File: src/rtl/multicycle_control_if.sv
// Bus between the multi-cycle main controller and its datapath.
interface multicycle_control_if #(
  parameter int OPCODE_W = 6,
  parameter int CNT_W    = 16
);
  logic [OPCODE_W-1:0] opcode;
  logic                zero;
  logic                mem_ready;
  logic                pc_write;
  logic                pc_en;
  logic                i_or_d;
  logic                mem_read;
  logic                mem_write;
  logic                ir_write;
  logic                mem_to_reg;
  logic                reg_dst;
  logic                reg_write;
  logic                alu_src_a;
  logic [1:0]          alu_src_b;
  logic [1:0]          alu_op;
  logic [1:0]          pc_source;
  logic                illegal_op;
  logic                instr_done;
  logic [CNT_W-1:0]    instr_count;
  logic [3:0]          state_dbg;

  // Controller side
  modport master (
    input  opcode, zero, mem_ready,
    output pc_write, pc_en, i_or_d, mem_read, mem_write, ir_write,
           mem_to_reg, reg_dst, reg_write, alu_src_a, alu_src_b, alu_op,
           pc_source, illegal_op, instr_done, instr_count, state_dbg
  );

  // Datapath side
  modport slave (
    output opcode, zero, mem_ready,
    input  pc_write, pc_en, i_or_d, mem_read, mem_write, ir_write,
           mem_to_reg, reg_dst, reg_write, alu_src_a, alu_src_b, alu_op,
           pc_source, illegal_op, instr_done, instr_count, state_dbg
  );
endinterface

File: src/rtl/multicycle_control.sv
// Multi-cycle MIPS main controller: Moore FSM sequencing each instruction
// over 3-5 cycles, with memory wait states, retired-instruction counter and
// selectable illegal-opcode handling.
module multicycle_control #(
  parameter int OPCODE_W        = 6,
  parameter int CNT_W           = 16,
  parameter bit MEM_HANDSHAKE   = 1'b1,
  parameter bit TRAP_ON_ILLEGAL = 1'b1
) (
  input  logic clk,
  input  logic rst_n,
  multicycle_control_if.master bus
);

  typedef enum logic [3:0] {
    S_FETCH    = 4'd0,
    S_DECODE   = 4'd1,
    S_MEM_ADDR = 4'd2,
    S_MEM_RD   = 4'd3,
    S_LW_WB    = 4'd4,
    S_MEM_WR   = 4'd5,
    S_EXEC_R   = 4'd6,
    S_R_WB     = 4'd7,
    S_BRANCH   = 4'd8,
    S_ADDI_EX  = 4'd9,
    S_ADDI_WB  = 4'd10,
    S_JUMP     = 4'd11,
    S_TRAP     = 4'd12,
    S_RSV13    = 4'd13,
    S_RSV14    = 4'd14,
    S_RSV15    = 4'd15
  } state_t;

  localparam logic [OPCODE_W-1:0] OP_RTYPE = OPCODE_W'(6'b000000);
  localparam logic [OPCODE_W-1:0] OP_LW    = OPCODE_W'(6'b100011);
  localparam logic [OPCODE_W-1:0] OP_SW    = OPCODE_W'(6'b101011);
  localparam logic [OPCODE_W-1:0] OP_BEQ   = OPCODE_W'(6'b000100);
  localparam logic [OPCODE_W-1:0] OP_ADDI  = OPCODE_W'(6'b001000);
  localparam logic [OPCODE_W-1:0] OP_J     = OPCODE_W'(6'b000010);

  state_t           r_state;
  state_t           w_next;
  logic [CNT_W-1:0] r_count;
  logic             r_illegal;

  logic w_ready;
  logic w_is_r, w_is_lw, w_is_sw, w_is_beq, w_is_addi, w_is_j, w_illegal;
  logic w_retire;

  logic       w_pc_write, w_i_or_d, w_mem_read, w_mem_write, w_ir_write;
  logic       w_mem_to_reg, w_reg_dst, w_reg_write, w_alu_src_a, w_branch_cond;
  logic [1:0] w_alu_src_b, w_alu_op, w_pc_source;

  assign w_ready   = MEM_HANDSHAKE ? bus.mem_ready : 1'b1;
  assign w_is_r    = (bus.opcode == OP_RTYPE);
  assign w_is_lw   = (bus.opcode == OP_LW);
  assign w_is_sw   = (bus.opcode == OP_SW);
  assign w_is_beq  = (bus.opcode == OP_BEQ);
  assign w_is_addi = (bus.opcode == OP_ADDI);
  assign w_is_j    = (bus.opcode == OP_J);
  assign w_illegal = ~(w_is_r | w_is_lw | w_is_sw | w_is_beq | w_is_addi | w_is_j);

  // State register with synchronous reset taking priority over every transition
  always_ff @(posedge clk) begin
    if (!rst_n) r_state <= S_FETCH;
    else        r_state <= w_next;
  end

  // Next-state decode
  always_comb begin
    w_next = S_FETCH;
    case (r_state)
      S_FETCH:    w_next = w_ready ? S_DECODE : S_FETCH;
      S_DECODE: begin
        if (w_is_lw || w_is_sw) w_next = S_MEM_ADDR;
        else if (w_is_r)        w_next = S_EXEC_R;
        else if (w_is_beq)      w_next = S_BRANCH;
        else if (w_is_addi)     w_next = S_ADDI_EX;
        else if (w_is_j)        w_next = S_JUMP;
        else                    w_next = TRAP_ON_ILLEGAL ? S_TRAP : S_FETCH;
      end
      S_MEM_ADDR: w_next = w_is_lw ? S_MEM_RD : S_MEM_WR;
      S_MEM_RD:   w_next = w_ready ? S_LW_WB : S_MEM_RD;
      S_LW_WB:    w_next = S_FETCH;
      S_MEM_WR:   w_next = w_ready ? S_FETCH : S_MEM_WR;
      S_EXEC_R:   w_next = S_R_WB;
      S_R_WB:     w_next = S_FETCH;
      S_BRANCH:   w_next = S_FETCH;
      S_ADDI_EX:  w_next = S_ADDI_WB;
      S_ADDI_WB:  w_next = S_FETCH;
      S_JUMP:     w_next = S_FETCH;
      S_TRAP:     w_next = S_TRAP;
      default:    w_next = S_FETCH;
    endcase
  end

  // Moore control outputs; only the FETCH loads of IR/PC wait on mem_ready
  always_comb begin
    w_pc_write    = 1'b0;
    w_i_or_d      = 1'b0;
    w_mem_read    = 1'b0;
    w_mem_write   = 1'b0;
    w_ir_write    = 1'b0;
    w_mem_to_reg  = 1'b0;
    w_reg_dst     = 1'b0;
    w_reg_write   = 1'b0;
    w_alu_src_a   = 1'b0;
    w_branch_cond = 1'b0;
    w_alu_src_b   = 2'b00;
    w_alu_op      = 2'b00;
    w_pc_source   = 2'b00;
    case (r_state)
      S_FETCH: begin
        w_mem_read  = 1'b1;
        w_alu_src_b = 2'b01;
        w_ir_write  = w_ready;
        w_pc_write  = w_ready;
      end
      S_DECODE:   w_alu_src_b = 2'b11;
      S_MEM_ADDR: begin
        w_alu_src_a = 1'b1;
        w_alu_src_b = 2'b10;
      end
      S_MEM_RD: begin
        w_mem_read = 1'b1;
        w_i_or_d   = 1'b1;
      end
      S_LW_WB: begin
        w_reg_write  = 1'b1;
        w_mem_to_reg = 1'b1;
      end
      S_MEM_WR: begin
        w_mem_write = 1'b1;
        w_i_or_d    = 1'b1;
      end
      S_EXEC_R: begin
        w_alu_src_a = 1'b1;
        w_alu_op    = 2'b10;
      end
      S_R_WB: begin
        w_reg_write = 1'b1;
        w_reg_dst   = 1'b1;
      end
      S_BRANCH: begin
        w_alu_src_a   = 1'b1;
        w_alu_op      = 2'b01;
        w_pc_source   = 2'b01;
        w_branch_cond = 1'b1;
      end
      S_ADDI_EX: begin
        w_alu_src_a = 1'b1;
        w_alu_src_b = 2'b10;
      end
      S_ADDI_WB:  w_reg_write = 1'b1;
      S_JUMP: begin
        w_pc_write  = 1'b1;
        w_pc_source = 2'b10;
      end
      default: ;
    endcase
  end

  // Retirement: the cycle in which the FSM commits back to FETCH; masked by
  // reset so an aborted instruction never reports completion
  always_comb begin
    w_retire = 1'b0;
    case (r_state)
      S_LW_WB, S_R_WB, S_BRANCH, S_ADDI_WB, S_JUMP: w_retire = 1'b1;
      S_MEM_WR: w_retire = w_ready;
      S_DECODE: w_retire = w_illegal & ~TRAP_ON_ILLEGAL;
      default:  w_retire = 1'b0;
    endcase
    w_retire = w_retire & rst_n;
  end

  // Retired-instruction counter (wraps) and sticky illegal-opcode flag
  always_ff @(posedge clk) begin
    if (!rst_n) begin
      r_count   <= '0;
      r_illegal <= 1'b0;
    end else begin
      if (w_retire) r_count <= r_count + CNT_W'(1);
      if (r_state == S_DECODE && w_illegal) r_illegal <= 1'b1;
    end
  end

  assign bus.pc_write    = w_pc_write;
  assign bus.pc_en       = w_pc_write | (w_branch_cond & bus.zero);
  assign bus.i_or_d      = w_i_or_d;
  assign bus.mem_read    = w_mem_read;
  assign bus.mem_write   = w_mem_write;
  assign bus.ir_write    = w_ir_write;
  assign bus.mem_to_reg  = w_mem_to_reg;
  assign bus.reg_dst     = w_reg_dst;
  assign bus.reg_write   = w_reg_write;
  assign bus.alu_src_a   = w_alu_src_a;
  assign bus.alu_src_b   = w_alu_src_b;
  assign bus.alu_op      = w_alu_op;
  assign bus.pc_source   = w_pc_source;
  assign bus.illegal_op  = r_illegal;
  assign bus.instr_done  = w_retire;
  assign bus.instr_count = r_count;
  assign bus.state_dbg   = r_state;

endmodule

File: src/flat_wrapper.sv
// flat-port wrapper written by rule: the top's interface ports become plain ports
module multicycle_control_flat 
#(
  parameter int OPCODE_W        = 6,
  parameter int CNT_W           = 16,
  parameter bit MEM_HANDSHAKE   = 1'b1,
  parameter bit TRAP_ON_ILLEGAL = 1'b1
)
  (clk, rst_n, bus_opcode, bus_zero, bus_mem_ready, bus_pc_write, bus_pc_en, bus_i_or_d, bus_mem_read, bus_mem_write, bus_ir_write, bus_mem_to_reg, bus_reg_dst, bus_reg_write, bus_alu_src_a, bus_alu_src_b, bus_alu_op, bus_pc_source, bus_illegal_op, bus_instr_done, bus_instr_count, bus_state_dbg);
  multicycle_control_if #(.OPCODE_W(OPCODE_W), .CNT_W(CNT_W)) bus_i ();
  input  logic clk;
  input  logic rst_n;
  input wire logic [$bits(bus_i.opcode)-1:0] bus_opcode;
  input wire logic [$bits(bus_i.zero)-1:0] bus_zero;
  input wire logic [$bits(bus_i.mem_ready)-1:0] bus_mem_ready;
  output wire logic [$bits(bus_i.pc_write)-1:0] bus_pc_write;
  output wire logic [$bits(bus_i.pc_en)-1:0] bus_pc_en;
  output wire logic [$bits(bus_i.i_or_d)-1:0] bus_i_or_d;
  output wire logic [$bits(bus_i.mem_read)-1:0] bus_mem_read;
  output wire logic [$bits(bus_i.mem_write)-1:0] bus_mem_write;
  output wire logic [$bits(bus_i.ir_write)-1:0] bus_ir_write;
  output wire logic [$bits(bus_i.mem_to_reg)-1:0] bus_mem_to_reg;
  output wire logic [$bits(bus_i.reg_dst)-1:0] bus_reg_dst;
  output wire logic [$bits(bus_i.reg_write)-1:0] bus_reg_write;
  output wire logic [$bits(bus_i.alu_src_a)-1:0] bus_alu_src_a;
  output wire logic [$bits(bus_i.alu_src_b)-1:0] bus_alu_src_b;
  output wire logic [$bits(bus_i.alu_op)-1:0] bus_alu_op;
  output wire logic [$bits(bus_i.pc_source)-1:0] bus_pc_source;
  output wire logic [$bits(bus_i.illegal_op)-1:0] bus_illegal_op;
  output wire logic [$bits(bus_i.instr_done)-1:0] bus_instr_done;
  output wire logic [$bits(bus_i.instr_count)-1:0] bus_instr_count;
  output wire logic [$bits(bus_i.state_dbg)-1:0] bus_state_dbg;
  assign bus_i.opcode = bus_opcode;
  assign bus_i.zero = bus_zero;
  assign bus_i.mem_ready = bus_mem_ready;
  assign bus_pc_write = bus_i.pc_write;
  assign bus_pc_en = bus_i.pc_en;
  assign bus_i_or_d = bus_i.i_or_d;
  assign bus_mem_read = bus_i.mem_read;
  assign bus_mem_write = bus_i.mem_write;
  assign bus_ir_write = bus_i.ir_write;
  assign bus_mem_to_reg = bus_i.mem_to_reg;
  assign bus_reg_dst = bus_i.reg_dst;
  assign bus_reg_write = bus_i.reg_write;
  assign bus_alu_src_a = bus_i.alu_src_a;
  assign bus_alu_src_b = bus_i.alu_src_b;
  assign bus_alu_op = bus_i.alu_op;
  assign bus_pc_source = bus_i.pc_source;
  assign bus_illegal_op = bus_i.illegal_op;
  assign bus_instr_done = bus_i.instr_done;
  assign bus_instr_count = bus_i.instr_count;
  assign bus_state_dbg = bus_i.state_dbg;
  multicycle_control #(.OPCODE_W(OPCODE_W), .CNT_W(CNT_W), .MEM_HANDSHAKE(MEM_HANDSHAKE), .TRAP_ON_ILLEGAL(TRAP_ON_ILLEGAL)) u_core (.clk(clk), .rst_n(rst_n), .bus(bus_i));
endmodule
File: config.mk
export PLATFORM = ihp-sg13g2
export DESIGN_NAME = multicycle_control_flat
export DESIGN_NICKNAME = d
export VERILOG_FILES = /design/src/rtl/multicycle_control_if.sv /design/src/rtl/multicycle_control.sv /design/src/flat_wrapper.sv
export SDC_FILE = /design/constraint.sdc
export NUM_CORES = 1
export LEC_CHECK = 0
export ABC_AREA = 1
export BUFFER_PORTS_ARGS = -buffer_cell sg13g2_buf_2
export CORE_MARGIN = 20
export CORE_UTILIZATION = 42
export CTS_CLUSTER_DIAMETER = 50
export DETAILED_ROUTE_END_ITERATION = 16
export PLACE_DENSITY_LB_ADDON = 0.2
export SLEW_MARGIN = 30
export SYNTH_ARGS = -nofsm -noshare
export SYNTH_HDL_FRONTEND = slang
export SYNTH_SLANG_ARGS = --single-unit
File: constraint.sdc
create_clock -name clk -period 1.3 [get_ports clk]
set_input_delay 0.065 -clock clk [delete_from_list [all_inputs] [get_ports clk]]
set_output_delay 0.065 -clock clk [all_outputs]
set_load 0.005 [all_outputs]
# [Word-level counts from Yosys, hierarchy flattened]
# Cells that the tools add are included.
[classes] n_eq_ne=17 bitwise=9 add_sub_neg=1 reduce_logical=10 mux=24
[ops] op="$pmux 4 s8" count=1
[ops] op="$eq 4x4->1 const B" count=5
[ops] op="$add 16x1->16 const B" count=1
[ops] op="$eq 4x3->1 const B" count=4
[ops] op="$mux 4" count=4
[ops] op="$eq 6x6->1 const B" count=2
[ops] op="$mux 3" count=4
[ops] op="$mux 1" count=10
[ops] op="$eq 4x2->1 const B" count=2
[ops] op="$pmux 2 s2" count=2
[ops] op="$eq 6x2->1 const B" count=1
[ops] op="$eq 6x3->1 const B" count=1
[ops] op="$eq 6x4->1 const B" count=1
[ops] op="$logic_not 6->1" count=1
[ops] op="$or 1x1->1" count=6
[ops] op="$pmux 2 s3" count=1
[ops] op="$reduce_or 2->1" count=3
[ops] op="$reduce_or 5->1" count=1
[ops] op="$eq 4x1->1 const B" count=1
[ops] op="$logic_not 4->1" count=1
[ops] op="$pmux 1 s2" count=2
[ops] op="$reduce_or 4->1" count=1
[ops] op="$reduce_or 3->1" count=1
[ops] op="$and 1x1->1" count=2
[ops] op="3 further kinds" count=3
[totals] regBits=21 wordCells=64 output_inout_bits=38

# [Depth between registers and ports, before layout]
# Gate-level depths: netlist of the first run.
[logic_depth] ltp_word=8 depth_mapped=10 depth_no_buf=10

# [Least setup slack after synthesis of the first run]
# Ideal clock, no wire load.
[synth_timing] path_kind="reg-to-reg" from="register u_core.r_state[1] (netlist: u_core.bus.state_dbg[1])" to="register u_core.r_count[15] (netlist: u_core.bus.instr_count[15])" setup_time_ps=119 period_less_slack_ps=1142 stages_incl_launch_ff=10 path_slack_ps=158 t_arrival_ps=1023 t_required_ps=1181 n_path_buf=0 cell_sequence="dfrbpq_1 > nand2_2 > nor2_2 > nor2_2 > nand3_1 > nand3_1 > nor3_2 > nand2_1 > nand2b_1 > nor2b_2"
[synth_via] elab_chain_len=4 elab_cells_between_ends=9 cone_classes="eq/ne: 6; mux: 1; bitwise: 1; reduce/logical: 1"
[synth_lines] item="start, declared" line_no="multicycle_control.sv:41" rtl="state_t r_state;"
[synth_lines] item="start signal, assigned" line_no="multicycle_control.sv:66" rtl="else r_state <= w_next;"
[synth_lines] item="$eq 4x3->1 or $eq 4x4->1 (tied branches)" line_no="multicycle_control.sv:167" rtl="case (r_state)"
[synth_lines] item="$reduce_or 5->1" line_no="multicycle_control.sv:167"
[synth_lines] item="$pmux 1 s2 (*)" line_no="multicycle_control.sv:167"
[synth_lines] item="$and 1x1->1 (*)" line_no="multicycle_control.sv:173" rtl="w_retire = w_retire & rst_n;"
[synth_lines] item="end signal, assigned" line_no="multicycle_control.sv:182" rtl="if (w_retire) r_count <= r_count + CNT_W'(1);"
[synth_lines] item="end, declared" line_no="multicycle_control.sv:43" rtl="logic [CNT_W-1:0] r_count;"
# Mark *: on every way between the ends. The rest lies on a longest branch, timed or not.
# A chain may end at the register's enable or synchronous reset.

# [Worst setup path in the final report of the first run]
[layout_timing] from="register u_core.r_count[5] (netlist: u_core.bus.instr_count[5])" to="register u_core.r_count[14] (netlist: u_core.bus.instr_count[14])"
[layout_via] elab_chain_len=1
[layout_lines] item="$add 16x1->16" line_no="multicycle_control.sv:182"
# Every way passes these cells.

==> results, run 1 <==
- The run finished with clean final reports.
- The number of antenna violations at the first check in global routing is 0.
- Summed over all layers, the routed wires come to about 5.4 mm.
- The leakage power figure is approximately 0.14 uW.
- The placer's final routability congestion estimate is 0.523.
- The first global-routing pass estimated around 8.5 mm of wire.
- The via density per instance is between 5 and 6.
- The detailed router finished its first iteration with between 60 and 70 violations.
- Dividing the final minimum period by the clock period gives 0.931.
- 48 I/O pins were placed.
- After synthesis, the netlist uses 28 different library cells.
- The fraction of final layout cells sized beyond drive strength 1 is 0.270.
- In this run the tightest slew margin relative to its limit is 0.908.
- The number of buffer and inverter stages on the critical path is 1.
- The routed wirelength normalized by instance count is 19.1 um.
- For this run, the number of Yosys warnings is 1.
- The worst hold path belongs to the class primary input to flip-flop.
- The buffer type at the clock tree root is buf_4.
- The maximum count of clock buffers along a single path is 2.
- The clock tree from TritonCTS is built.
- The critical path in this run is classified as flip-flop to flip-flop.
- The fraction of post-synthesis cell area in the top cell type by area is 0.426.
- The number of sinks on the clock net is 21.
- The die height is ~120 um.
- After detailed routing, the number of remaining DRC violations is 0.
- The cell type with the largest total area after synthesis is dfrbpq_1.
- Setup repair after global routing could not meet its margin everywhere.
- The cell class contributing the biggest share of worst-path delay is simple AND/OR/NAND/NOR gates.
- The via count of the first global-routing pass is 1370.
- Power comes to 1450 uW.
- The area of the core region is around 0.0054 mm^2.
- Leaving out fill and tap cells, the most frequent cells in the layout are buf_2, nor2_1, inv_1, nand2_1, tiehi.
- The count of port buffers added during placement is 47.
- The final cell area excluding filler cells is around 0.0032 mm^2.
- The pin count of the biggest net entering global routing is 9.
- The post-synth design cell area is ~0.0024 mm^2.
- In this run the power density over the cells is around 450 mW/mm^2.
- The initial utilization of the core area, before any placement, comes to 0.446.
- The average instance area after synthesis is approximately 13 um^2.
- IR analysis of the VDD net gives a maximum drop of 5250 uV.
- In this run the core area contains 19 standard-cell rows.
- Compared with the post-synthesis result, the final layout area differs by 33.2%.
- The endpoint type of the worst setup path is a flip-flop.
- The clock edge transition at the registers on the reported setup and hold paths is roughly 0.040 ns.
- The critical path goes through nand2_1 > inv_1 > nand2_2 > nor3_2 > nand3_1 > nor3_2 > nand2_2 > nand2b_1 > nor2b_2.
- Counting flops and latches in the post-synthesis netlist gives 21.
- The worst-skew pair later-pin latency is roughly 0.19 ns.
- The number of maximum-capacitance constraint violations is 0.
- The most frequent standard cell in the layout excluding fill and tap cells is buf_2.
- The total of endpoints with negative setup slack in the final report is 0.
- The post-synthesis cell count is roughly 190.
- The area after detailed placement is between 0.003 and 0.004 mm^2.
- The number of max-slew violations in the final report was 0.
- In this run the worst path has a maximum fanout of 6.
- The startpoint class of the critical path is a flip-flop.
- The iteration count of the initial detailed-routing pass is 4.
- The flow inserted 0 tap cells.
- The count of hold-fix buffers inserted at cts is 0.
- The number of clock buffers inserted by TritonCTS is 5.
- Ranked by total cell area, the synthesized netlist is headed by dfrbpq_1, nor2_1, nand2_1.
- The estimated wirelength of the detail-placed design is around 4.5 mm.
- The clock skew after layout is between 0.004 and 0.005 ns.
- The largest stage delay on the critical path is 0.21 ns.
- The final global-route overflow total is 0.
- The number of max-fanout violations in the final report was 0.
- The floorplan step defined a die boundary enclosing about 0.013 mm^2.
- The largest individual stage delay along the critical path comes from the cell dfrbpq_1.
- The portion of the post-synthesis area used by sequential elements is 0.426.
- Derived from the worst setup path, the maximum achievable clock frequency is 0.826 GHz.
- At the end of the flow, the number of nets in the layout was just under 300.
- The hold violation total from the final report is 0.
- In this run the horizontal extent of the chip is between 100 and 150 um.
- The clock period minus worst slack is roughly 1.2 ns.
- For the pin with the worst max-slew slack, the measured transition is between 0.2 and 0.25 ns.
- CTS built an H-tree with a depth of 2.
- The number of routed nets with antenna violations is 0.
- In the global route stage, overall resource usage came out at 0.0563.
- STA puts the critical path data required time at 1.37 ns.
- The arrival time at the worst endpoint is between 1 and 1.5 ns.
- The number of antenna diodes in the final layout is 0.
- The via total after detailed routing is 1417.
[per-stage QoR]
step	utilization	worst slack, ns	hold slack [ns]	instances	TNS (ns)
2_1_floorplan	-	0.158	0.193	209	0
3_3_place_gp	0.561	0.111	0.277	264	0
3_5_place_dp	0.561	0.0855	0.279	264	0
4_1_cts	0.577	0.0492	0.0736	272	0
5_1_grt	0.594	-0.0203	0.0891	282	-0.0472
6_report	0.594	0.0891	0.0755	282	0
[sequential cells by signal (all words and copies together) (netlist names)]
register                cells
u_core.bus.instr_count     16
u_core.bus.illegal_op       1
u_core.bus.state_dbg        4
[Yosys cell counts (all sizes together)]
cell type and number:
nor2b 3, or2 1, a221oi 1, nor2 39, nand4 2, nand2b 4, o21ai 8, tiehi 1
nor4 4, nand2 28, nor3 13, a21o 1, and2 1, nand3b 1, inv 33, buf 2
dfrbpq 21, xor2 1, nand3 12, a21oi 12, and3 1
[power breakdown]
| group | internal [uW] | switching (uW) |
|---|---|---|
| Sequential | 905 | 12.9 |
| Combinational | 101 | 135 |
| Clock | 149 | 149 |
| Total | 1150 | 298 |
[worst paths after layout]
| kind | startpoint | to | slack, ns | cells after the start |
|---|---|---|---|---|
| setup reg to reg | u_core.bus.instr_count[5]$_SDFFE_PN0P_ | u_core.bus.instr_count[14]$_SDFFE_PN0P_ | 0.09 | 9 |
| setup / recovery | u_core.bus.instr_count[5]$_SDFFE_PN0P_ | u_core.bus.instr_count[14]$_SDFFE_PN0P_ | 0.09 | 9 |
| hold reg to reg | u_core.bus.illegal_op$_SDFFE_PN0P_ | u_core.bus.illegal_op$_SDFFE_PN0P_ | 0.30 | 2 |
| hold / removal | rst_n | u_core.bus.instr_count[1]$_SDFFE_PN0P_ | 0.08 | 3 |
[cell type report]
| cell class | count | area [um^2] |
|---|---|---|
| Inverter | 33 | 194 |
| Multi-Input combinational cell | 132 | 1170 |
| Sequential cell | 21 | 1040 |
| Tie cell | 21 | 152 |
| Fill cell | 340 | 2200 |
| Clock buffer | 5 | 72.6 |
| Clock inverter | 3 | 16.3 |
| Timing Repair Buffer | 67 | 572 |
[worst register-to-register path, stage by stage (launching register included)]
cell and delay, ns:
dfrbpq_1 0.21, nand2_1 0.06, inv_1 0.07, nand2_2 0.07, nor3_2 0.11, nand3_1 0.13
nor3_2 0.21, nand2_2 0.09, nand2b_1 0.05, nor2b_2 0.09
[logic make-up (layout without fill, tap and decap cells)]
logic type / after synthesis / in the layout / synth area share
AO/OA/AOI/OAI: 22 / 22 / 0.0865
XOR/XNOR: 1 / 1 / 0.00602
buffers and inverters: 35 / 108 / 0.0887
flip-flops: 21 / 21 / 0.426
other: 1 / 21 / 0.00301
AND/OR/NAND/NOR: 109 / 109 / 0.389
[metal layers]
metal / GRT usage / part of all wire / up-vias / wire length, um
Metal5: 0 / 0 / - / 0
Metal4: 0 / 0.018 / 0 / 95
Metal3: 0.0855 / 0.41 / 16 / 2190
Metal2: 0.148 / 0.58 / 613 / 3110
Metal1: - / - / 788 / -
[timing repair]
item / 4_1_cts / 5_1_grt
setup endpoints to repair: 0 / 6
setup buffers: 0 / 10
resized for setup: 0 / 8
Power figures use the tool's default switching activity.
==> inputs of run 2 (changes only) <==
--- a/config.mk
+++ b/config.mk
@@ -7,8 +7,9 @@
 export LEC_CHECK = 0
 export ABC_AREA = 1
 export BUFFER_PORTS_ARGS = -buffer_cell sg13g2_buf_2
+export CORE_ASPECT_RATIO = 0.75
 export CORE_MARGIN = 20
-export CORE_UTILIZATION = 42
+export CORE_UTILIZATION = 38
 export CTS_CLUSTER_DIAMETER = 50
 export DETAILED_ROUTE_END_ITERATION = 16
 export PLACE_DENSITY_LB_ADDON = 0.2
==> results, run 2 (same netlist as run 1, synthesis figures left out) <==
- The run finished with clean final reports.
- The tapcell count came to 0 (unchanged).
- The via density per instance is 4.93 (-2.0%).
- The die height is 109 um (-5.9%).
- Following the worst setup path forward leads to its endpoint at u_core.bus.instr_count[14]$_SDFFE_PN0P_.
- The number of H-tree branching levels was 2 (unchanged).
- The actual transition at the worst max-transition pin is 0.209 ns (-0.0213 ns).
- The placer's final routability congestion estimate is 0.499 (-4.6%).
- The worst reg2reg path startpoint is u_core.bus.instr_count[0]$_SDFFE_PN0P_.
- The effective utilization at floorplan was 0.410 (-0.0363).
- The via total after detailed routing is 1384 (-2.3%).
- The total I/O pin count is 48 (unchanged).
- The path category of the worst min-delay check is primary input to flip-flop.
- The estimated wirelength of the detail-placed design is 4.44 mm (-0.84%).
- The final global-route overflow total is 0 (unchanged).
- The final clock period utilization by the worst path came to 0.944 (+0.0123).
- The area of the core region is 0.00589 mm^2 (+8.9%).
- The number of flip-flops under the largest register name is 16 (unchanged).
- The via count of the first global-routing pass came to 1479 (+8.0%).
- The number of stages on the worst setup path was 8 (-1).
- The combined global-route utilization of all metal layers is 0.0531 (-0.00322).
- The number of antenna violations at the first check in global routing was 0 (unchanged).
- The slowest cell on the critical path is dfrbpq_1.
- The pin count of the biggest net entering global routing was 8 (-1).
- The endpoint identified for the worst register-to-register timing path is u_core.bus.instr_count[14]$_SDFFE_PN0P_.
- The iteration count of the initial detailed-routing pass is 4 (unchanged).
- The number of buffer and inverter stages on the critical path is 1 (unchanged).
- The sum of routed wire length over all layers is 5.34 mm (-1.1%).
- The layout overhead on the synthesized area is 32.9%.
- The endpoint type of the worst setup path is a flip-flop.
- The global-route wire length before repair is 8.64 mm (+2.0%).
- The width of the chip was 132 um (+14%).
- The routed wire length on Metal3 is 2.54 mm (+16%).
- The number of nets at the end of the flow is 290 (-0.34%).
- The worst-skew pair later-pin latency came to 0.19 ns (about the same).
- The worst-case register-to-register setup slack is 0.07 ns (-0.02 ns).
- The number of clock buffers inserted by TritonCTS is 5 (unchanged).
- The worst setup path is launched from a flip-flop.
- The fraction of final layout cells sized beyond drive strength 1 came to 0.263 (-0.00616).
- In the layout the commonest cells are buf_2, nor2_1, inv_1, nand2_1, tiehi.
- The clock skew after layout was 0.00279 ns (-0.00173 ns).
- The required time of the critical path is 1.38 ns (about the same).
- The count of antenna diodes in the layout is 0 (unchanged).
- The count of port buffers added during placement is 47 (unchanged).
- The initial DRC count is 37 (-41%).
- Traced cell by cell, the critical path runs through nand3_1 > buf_4 > nor3_2 > nand3_1 > nor3_2 > nand2_2 > nand2b_1 > nor2b_2.
- Setup repair after global routing could not meet its margin everywhere.
- The routed wirelength normalized by instance count is 19.0 um (-0.78%).
- The area of the die was 0.0144 mm^2 (+7.3%).
- The cell class contributing the biggest share of worst-path delay is simple AND/OR/NAND/NOR gates.
- The maximum vdd ir drop was 3110 uV (-41%).
- The hold violation total from the final report is 0 (unchanged).
- The total of endpoints with negative setup slack in the final report came to 0 (unchanged).
- TritonCTS built the clock tree.
- The count of hold-fix buffers inserted at cts is 0 (unchanged).
- The type of the worst setup path is flip-flop to flip-flop.
- The most critical setup path has its startpoint at u_core.bus.instr_count[0]$_SDFFE_PN0P_.
- The number of max-fanout violations in the final report is 0 (unchanged).
- The detailed-route DRC error count is 0 (unchanged).
- The leakage power figure is 0.178 uW (+23%).
- The number of max-slew violations in the final report was 0 (unchanged).
- The most frequent standard cell in the layout excluding fill and tap cells is buf_2.
- The maximum count of clock buffers along a single path is 2 (unchanged).
- The final non-filler cell total came to 281 (-0.35%).
- The peak fanout along the critical path came to 6 (unchanged).
- The site row count is 17 (-2).
- The largest stage delay on the critical path is 0.22 ns (about the same).
- The Metal2 layer wirelength in the final routing is 2.75 mm (-12%).
- The logic depth of the worst register-to-register path is 8 (-1).
- The number of routed nets with antenna violations is 0 (unchanged).
- The clock period minus worst slack is 1.23 ns (+0.0160 ns).
- The power per cell area is 453 mW/mm^2 (+0.30%).
- The clock edge transition at the registers on the reported setup and hold paths is 0.04 ns (about the same).
- The setup total negative slack is 0 ns (unchanged).
- The number of placed instances, taps included is 262 (-0.76%).
- The peak clock frequency supported by timing was 0.815 GHz (-1.3%).
- The Metal4 wire length is 49 um (-48%).
- The buffer type at the clock tree root is buf_4.
- The number of maximum-capacitance constraint violations is 0 (unchanged).
- The arrival time at the worst endpoint is 1.30 ns (+0.02 ns).
- The number of sinks on the clock net is 21 (unchanged).
- The worst max-slew margin expressed relative to the limit was 0.917 (+0.00848).
run 2: through the flow:
stage / power, uW / utilization / area, um^2 / setup slack (ns) / hold WS (ns)
3_5_place_dp: 1150 / 0.513 / 3020 / 0.0735 / 0.276
3_3_place_gp: 1150 / 0.513 / 3020 / 0.0722 / 0.276
2_1_floorplan: 1040 / - / 2560 / 0.158 / 0.193
4_1_cts: 1450 / 0.528 / 3110 / 0.0528 / 0.0717
5_1_grt: 1530 / 0.544 / 3210 / -0.0305 / 0.0750
6_report: 1450 / 0.544 / 3210 / 0.0731 / 0.0746
run 2: worst min-delay path by stage:
stage	startpoint	endpoint	slack, ns	cells after the start
after floorplan	rst_n	bus_instr_done	0.19	2
after global routing	rst_n	u_core.bus.instr_count[15]$_SDFFE_PN0P_	0.08	3
after CTS	rst_n	u_core.bus.instr_count[15]$_SDFFE_PN0P_	0.07	3
after detailed placement	rst_n	u_core.bus.instr_count[1]$_SDFFE_PN0P_	0.28	3
final	rst_n	u_core.bus.instr_count[15]$_SDFFE_PN0P_	0.07	3
after global placement	rst_n	u_core.bus.instr_count[1]$_SDFFE_PN0P_	0.28	3
run 2: worst min-delay path: cells and delay by family:
kind                   cells  cell delay, ns
AND/OR/NAND/NOR            2            0.09
buffers and inverters      1            0.09
run 2: final cells by class:
type                            instances  area [um^2]
Sequential cell                        21         1040
Multi-Input combinational cell        132         1160
Clock inverter                          3         16.3
Fill cell                             373         2690
Timing Repair Buffer                   66          572
Clock buffer                            5         72.6
Tie cell                               21          152
Inverter                               33          192
run 2: repair_timing:
action | CTS | global route
setup buffers | 0 | 11
gates resized for setup | 0 | 5
endpoints found under the setup margin | 0 | 9
run 2: metal layers:
layer,vias to the layer above,track usage,share of wire
Metal1,779,-,-
Metal3,15,0.0923,0.47
Metal5,-,0,0
Metal2,590,0.124,0.52
Metal4,0,0,0.0092
run 2: power breakdown:
group	internal, uW	total [uW]	switching [uW]
clock	149	296	147
sequential	905	921	16.1
combinational	101	235	134
==> inputs of run 3 (changes only) <==
--- a/config.mk
+++ b/config.mk
@@ -7,7 +7,6 @@
 export LEC_CHECK = 0
 export ABC_AREA = 1
 export BUFFER_PORTS_ARGS = -buffer_cell sg13g2_buf_2
-export CORE_ASPECT_RATIO = 0.75
 export CORE_MARGIN = 20
 export CORE_UTILIZATION = 38
 export CTS_CLUSTER_DIAMETER = 50
==> constraint.sdc (replaced) <==
create_clock -name clk -period 1.42 [get_ports clk]
set_input_delay 0.071 -clock clk [delete_from_list [all_inputs] [get_ports clk]]
set_output_delay 0.071 -clock clk [all_outputs]
set_load 0.005 [all_outputs]
==> results, run 3 (same netlist as run 1, synthesis figures left out) <==
- The setup total negative slack is 0 ns (unchanged).
- The count of port buffers added during placement is 47 (unchanged).
- The busiest metal layer after global routing is Metal2.
- The effective utilization at floorplan is 0.403 (-0.00658).
- The number of flip-flops under the largest register name is 16 (unchanged).
- The launch instance of the worst min-delay path is rst_n.
- The combined global-route utilization of all metal layers is 0.0513 (-0.00180).
- The estimated wirelength of the detail-placed design came to 4.14 mm (-6.7%).
- The via count of the first global-routing pass was 1420 (-4.0%).
- The hold violation total from the final report is 0 (unchanged).
- The clock period minus worst slack is 1.22 ns (-0.00874 ns).
- The fraction of final layout cells sized beyond drive strength 1 is 0.256 (-0.00771).
- The endpoint type of the worst setup path is a flip-flop.
- The worst-skew pair later-pin latency is 0.19 ns (about the same).
- The layout overhead on the synthesized area is 27.7%.
- The via density per instance was 4.92 (about the same).
- The portion of total power attributed to sequential cells is 0.646 (+0.012).
- The type of the worst setup path is flip-flop to flip-flop.
- The cell sitting at the root of the clock tree is a buf_4.
- The peak fanout along the critical path is 6 (unchanged).
- The final global-route overflow total is 0 (unchanged).
- The width of the chip was 120 um (-9.3%).
- The number of max-fanout violations in the final report is 0 (unchanged).
- The iteration count of the initial detailed-routing pass is 4 (unchanged).
- The final worst setup slack is 0.202 ns (+0.129 ns).
- The post-CTS setup repair buffer count is 0 (unchanged).
- The area of the die is 0.0143 mm^2 (-0.46%).
- The required time of the critical path was 1.49 ns (+0.11 ns).
- The routing usage on Metal4 is 0 (unchanged).
- The peak clock frequency supported by timing came to 0.821 GHz (+0.72%).
- The global-route wire length before repair is 8.10 mm (-6.3%).
- The die height is 120 um (+9.8%).
- In the layout the commonest cells are buf_2, nor2_1, inv_1, nand2_1.
- The site row count came to 20 (+3).
- The number of maximum-capacitance constraint violations is 0 (unchanged).
- The logic depth of the worst register-to-register path is 9 (+1).
- The initial DRC count was 60 (+62%).
- The total of endpoints with negative setup slack in the final report is 0 (unchanged).
- The arrival time at the worst endpoint is 1.29 ns (about the same).
- The clock skew after layout is 0.00223 ns (-0.000567 ns).
- The number of sinks on the clock net is 21 (unchanged).
- The routed wirelength normalized by instance count is 18.2 um (-4.1%).
- The library cell used most frequently in the layout, excluding fill and tap cells, is buf_2.
- The total I/O pin count is 48 (unchanged).
- The net switching component of the power came to 253 uW (-15%).
- The startpoint class of the critical path is a flip-flop.
- The post-cts resize count is 0 (unchanged).
- The internal power is 1050 uW (-9.3%).
- The maximum vdd ir drop came to 9420 uV (+200%).
- The relative contribution of combinational cells to total power is 0.151 (-0.011).
- The number of max-slew violations in the final report is 0 (unchanged).
- The setup slack at placement came to 0.191 ns (+0.118 ns).
- The sum of routed wire length over all layers was 4.85 mm (-9.2%).
- The power per cell area is 422 mW/mm^2 (-6.8%).
- Setup repair after global routing left no endpoint under its margin.
- The number of antenna violations at the first check in global routing is 0 (unchanged).
- The pin count of the biggest net entering global routing was 9 (+1).
- The end of the worst hold path is u_core.bus.instr_count[13]$_SDFFE_PN0P_.
- The clock power share is 0.202 (-0.002).
- The proportion of total power due to net switching was 0.195 (-0.0101).
- The worst-case register-to-register setup slack is 0.20 ns (+0.13 ns).
- The count of hold-fix buffers inserted at cts came to 0 (unchanged).
- The number of H-tree branching levels was 2 (unchanged).
- The number of routed nets with antenna violations was 0 (unchanged).
- The via total after detailed routing is 1309 (-5.4%).
- The number of nets at the end of the flow is 275 (-5.2%).
- The number of placed instances, taps included was 258 (-1.5%).
- The area of the core region is 0.00599 mm^2 (+1.6%).
- The worst max-slew margin expressed relative to the limit is 0.920 (+0.00341).
- The leakage power figure is 0.185 uW (+3.8%).
- The global routing Metal3 resource utilization is 0.0807 (-0.0116).
- The path category of the worst min-delay check is primary input to flip-flop.
- In this run the critical register-to-register path is launched from u_core.bus.state_dbg[1]$_SDFF_PN0_.
- The detailed-route DRC error count is 0 (unchanged).
- The run finished with clean final reports.
- The final non-filler cell total is 266 (-5.3%).
- The Metal2 global-route usage is 0.131 (+0.00728).
- The maximum count of clock buffers along a single path is 2 (unchanged).
- The number of clock buffers inserted by TritonCTS came to 5 (unchanged).
- TritonCTS built the clock tree.
- The final design utilization is 0.515 (-0.0296).
- In this run the critical register-to-register path is captured at u_core.bus.instr_count[15]$_SDFFE_PN0P_.
- The final clock period utilization by the worst path is 0.858 (-0.0859).
- The placer's final routability congestion estimate was 0.506 (+1.3%).
- The count of antenna diodes in the layout came to 0 (unchanged).
- The clock edge transition at the registers on the reported setup and hold paths is 0.04 ns (about the same).
- The number of cells on the worst hold path is 3 (unchanged).
- The tapcell count came to 0 (unchanged).
- The actual transition at the worst max-transition pin is 0.200 ns (-0.00856 ns).
-- run 3: cell types whose count changed in the layout (fill, tap and decap cells not counted) --
| cell | before | now |
|---|---|---|
| buf_1 | 18 | 4 |
| dfrbpq_1 | 16 | 21 |
| dfrbpq_2 | 5 | 0 |
| buf_4 | 6 | 5 |
-- run 3: per-stage QoR --
step	instance area [um^2]	hold WS, ns	total power [uW]
after global placement	2990	0.266	1050
after detailed placement	2990	0.267	1050
after CTS	3080	0.0649	1320
after global routing	3080	0.0581	1370
after floorplan	2560	0.205	956
final	3080	0.0663	1300
-- run 3: per-layer routing --
layer / part of all wire / wire, um
Metal2: 0.57 / 2780
Metal3: 0.43 / 2060
Metal4: 0.00083 / 4
Metal5: 0 / 0
-- run 3: critical path, stage by stage (launching register included) --
cell	delay [ns]
dfrbpq_1	0.26
nand2_2	0.12
nor2_2	0.09
nor2_2	0.06
nand3_1	0.06
nand3_1	0.11
nor3_2	0.18
nand2_1	0.09
nand2b_1	0.05
nor2b_2	0.09
-- run 3: worst max path at each step --
stage	endpoint	cells after the start	startpoint	slack (ns)
2_1_floorplan	u_core.bus.instr_count[15]$_SDFFE_PN0P_	9	u_core.bus.state_dbg[1]$_SDFF_PN0_	0.28
3_3_place_gp	u_core.bus.instr_count[15]$_SDFFE_PN0P_	9	u_core.bus.state_dbg[1]$_SDFF_PN0_	0.20
3_5_place_dp	u_core.bus.instr_count[15]$_SDFFE_PN0P_	9	u_core.bus.state_dbg[1]$_SDFF_PN0_	0.19
4_1_cts	u_core.bus.instr_count[15]$_SDFFE_PN0P_	9	u_core.bus.state_dbg[1]$_SDFF_PN0_	0.18
5_1_grt	bus_pc_en	7	u_core.bus.state_dbg[2]$_SDFF_PN0_	0.04
6_report	u_core.bus.instr_count[15]$_SDFFE_PN0P_	9	u_core.bus.state_dbg[1]$_SDFF_PN0_	0.20
-- run 3: area by class of cell --
type                            count  area, um^2
Sequential cell                    21        1030
Fill cell                         406        2910
Timing Repair Buffer               51         455
Clock buffer                        5        72.6
Clock inverter                      3        16.3
Multi-Input combinational cell    132        1160
Tie cell                           21         152
Inverter                           33         192
-- run 3: power groups by stage --
stage / registers [uW] / logic [uW] / clock network (uW)
3_3_place_gp: 850 / 202 / 0
2_1_floorplan: 849 / 108 / 0
3_5_place_dp: 851 / 201 / 0
4_1_cts: 840 / 202 / 276
6_report: 840 / 197 / 263
5_1_grt: 841 / 229 / 296
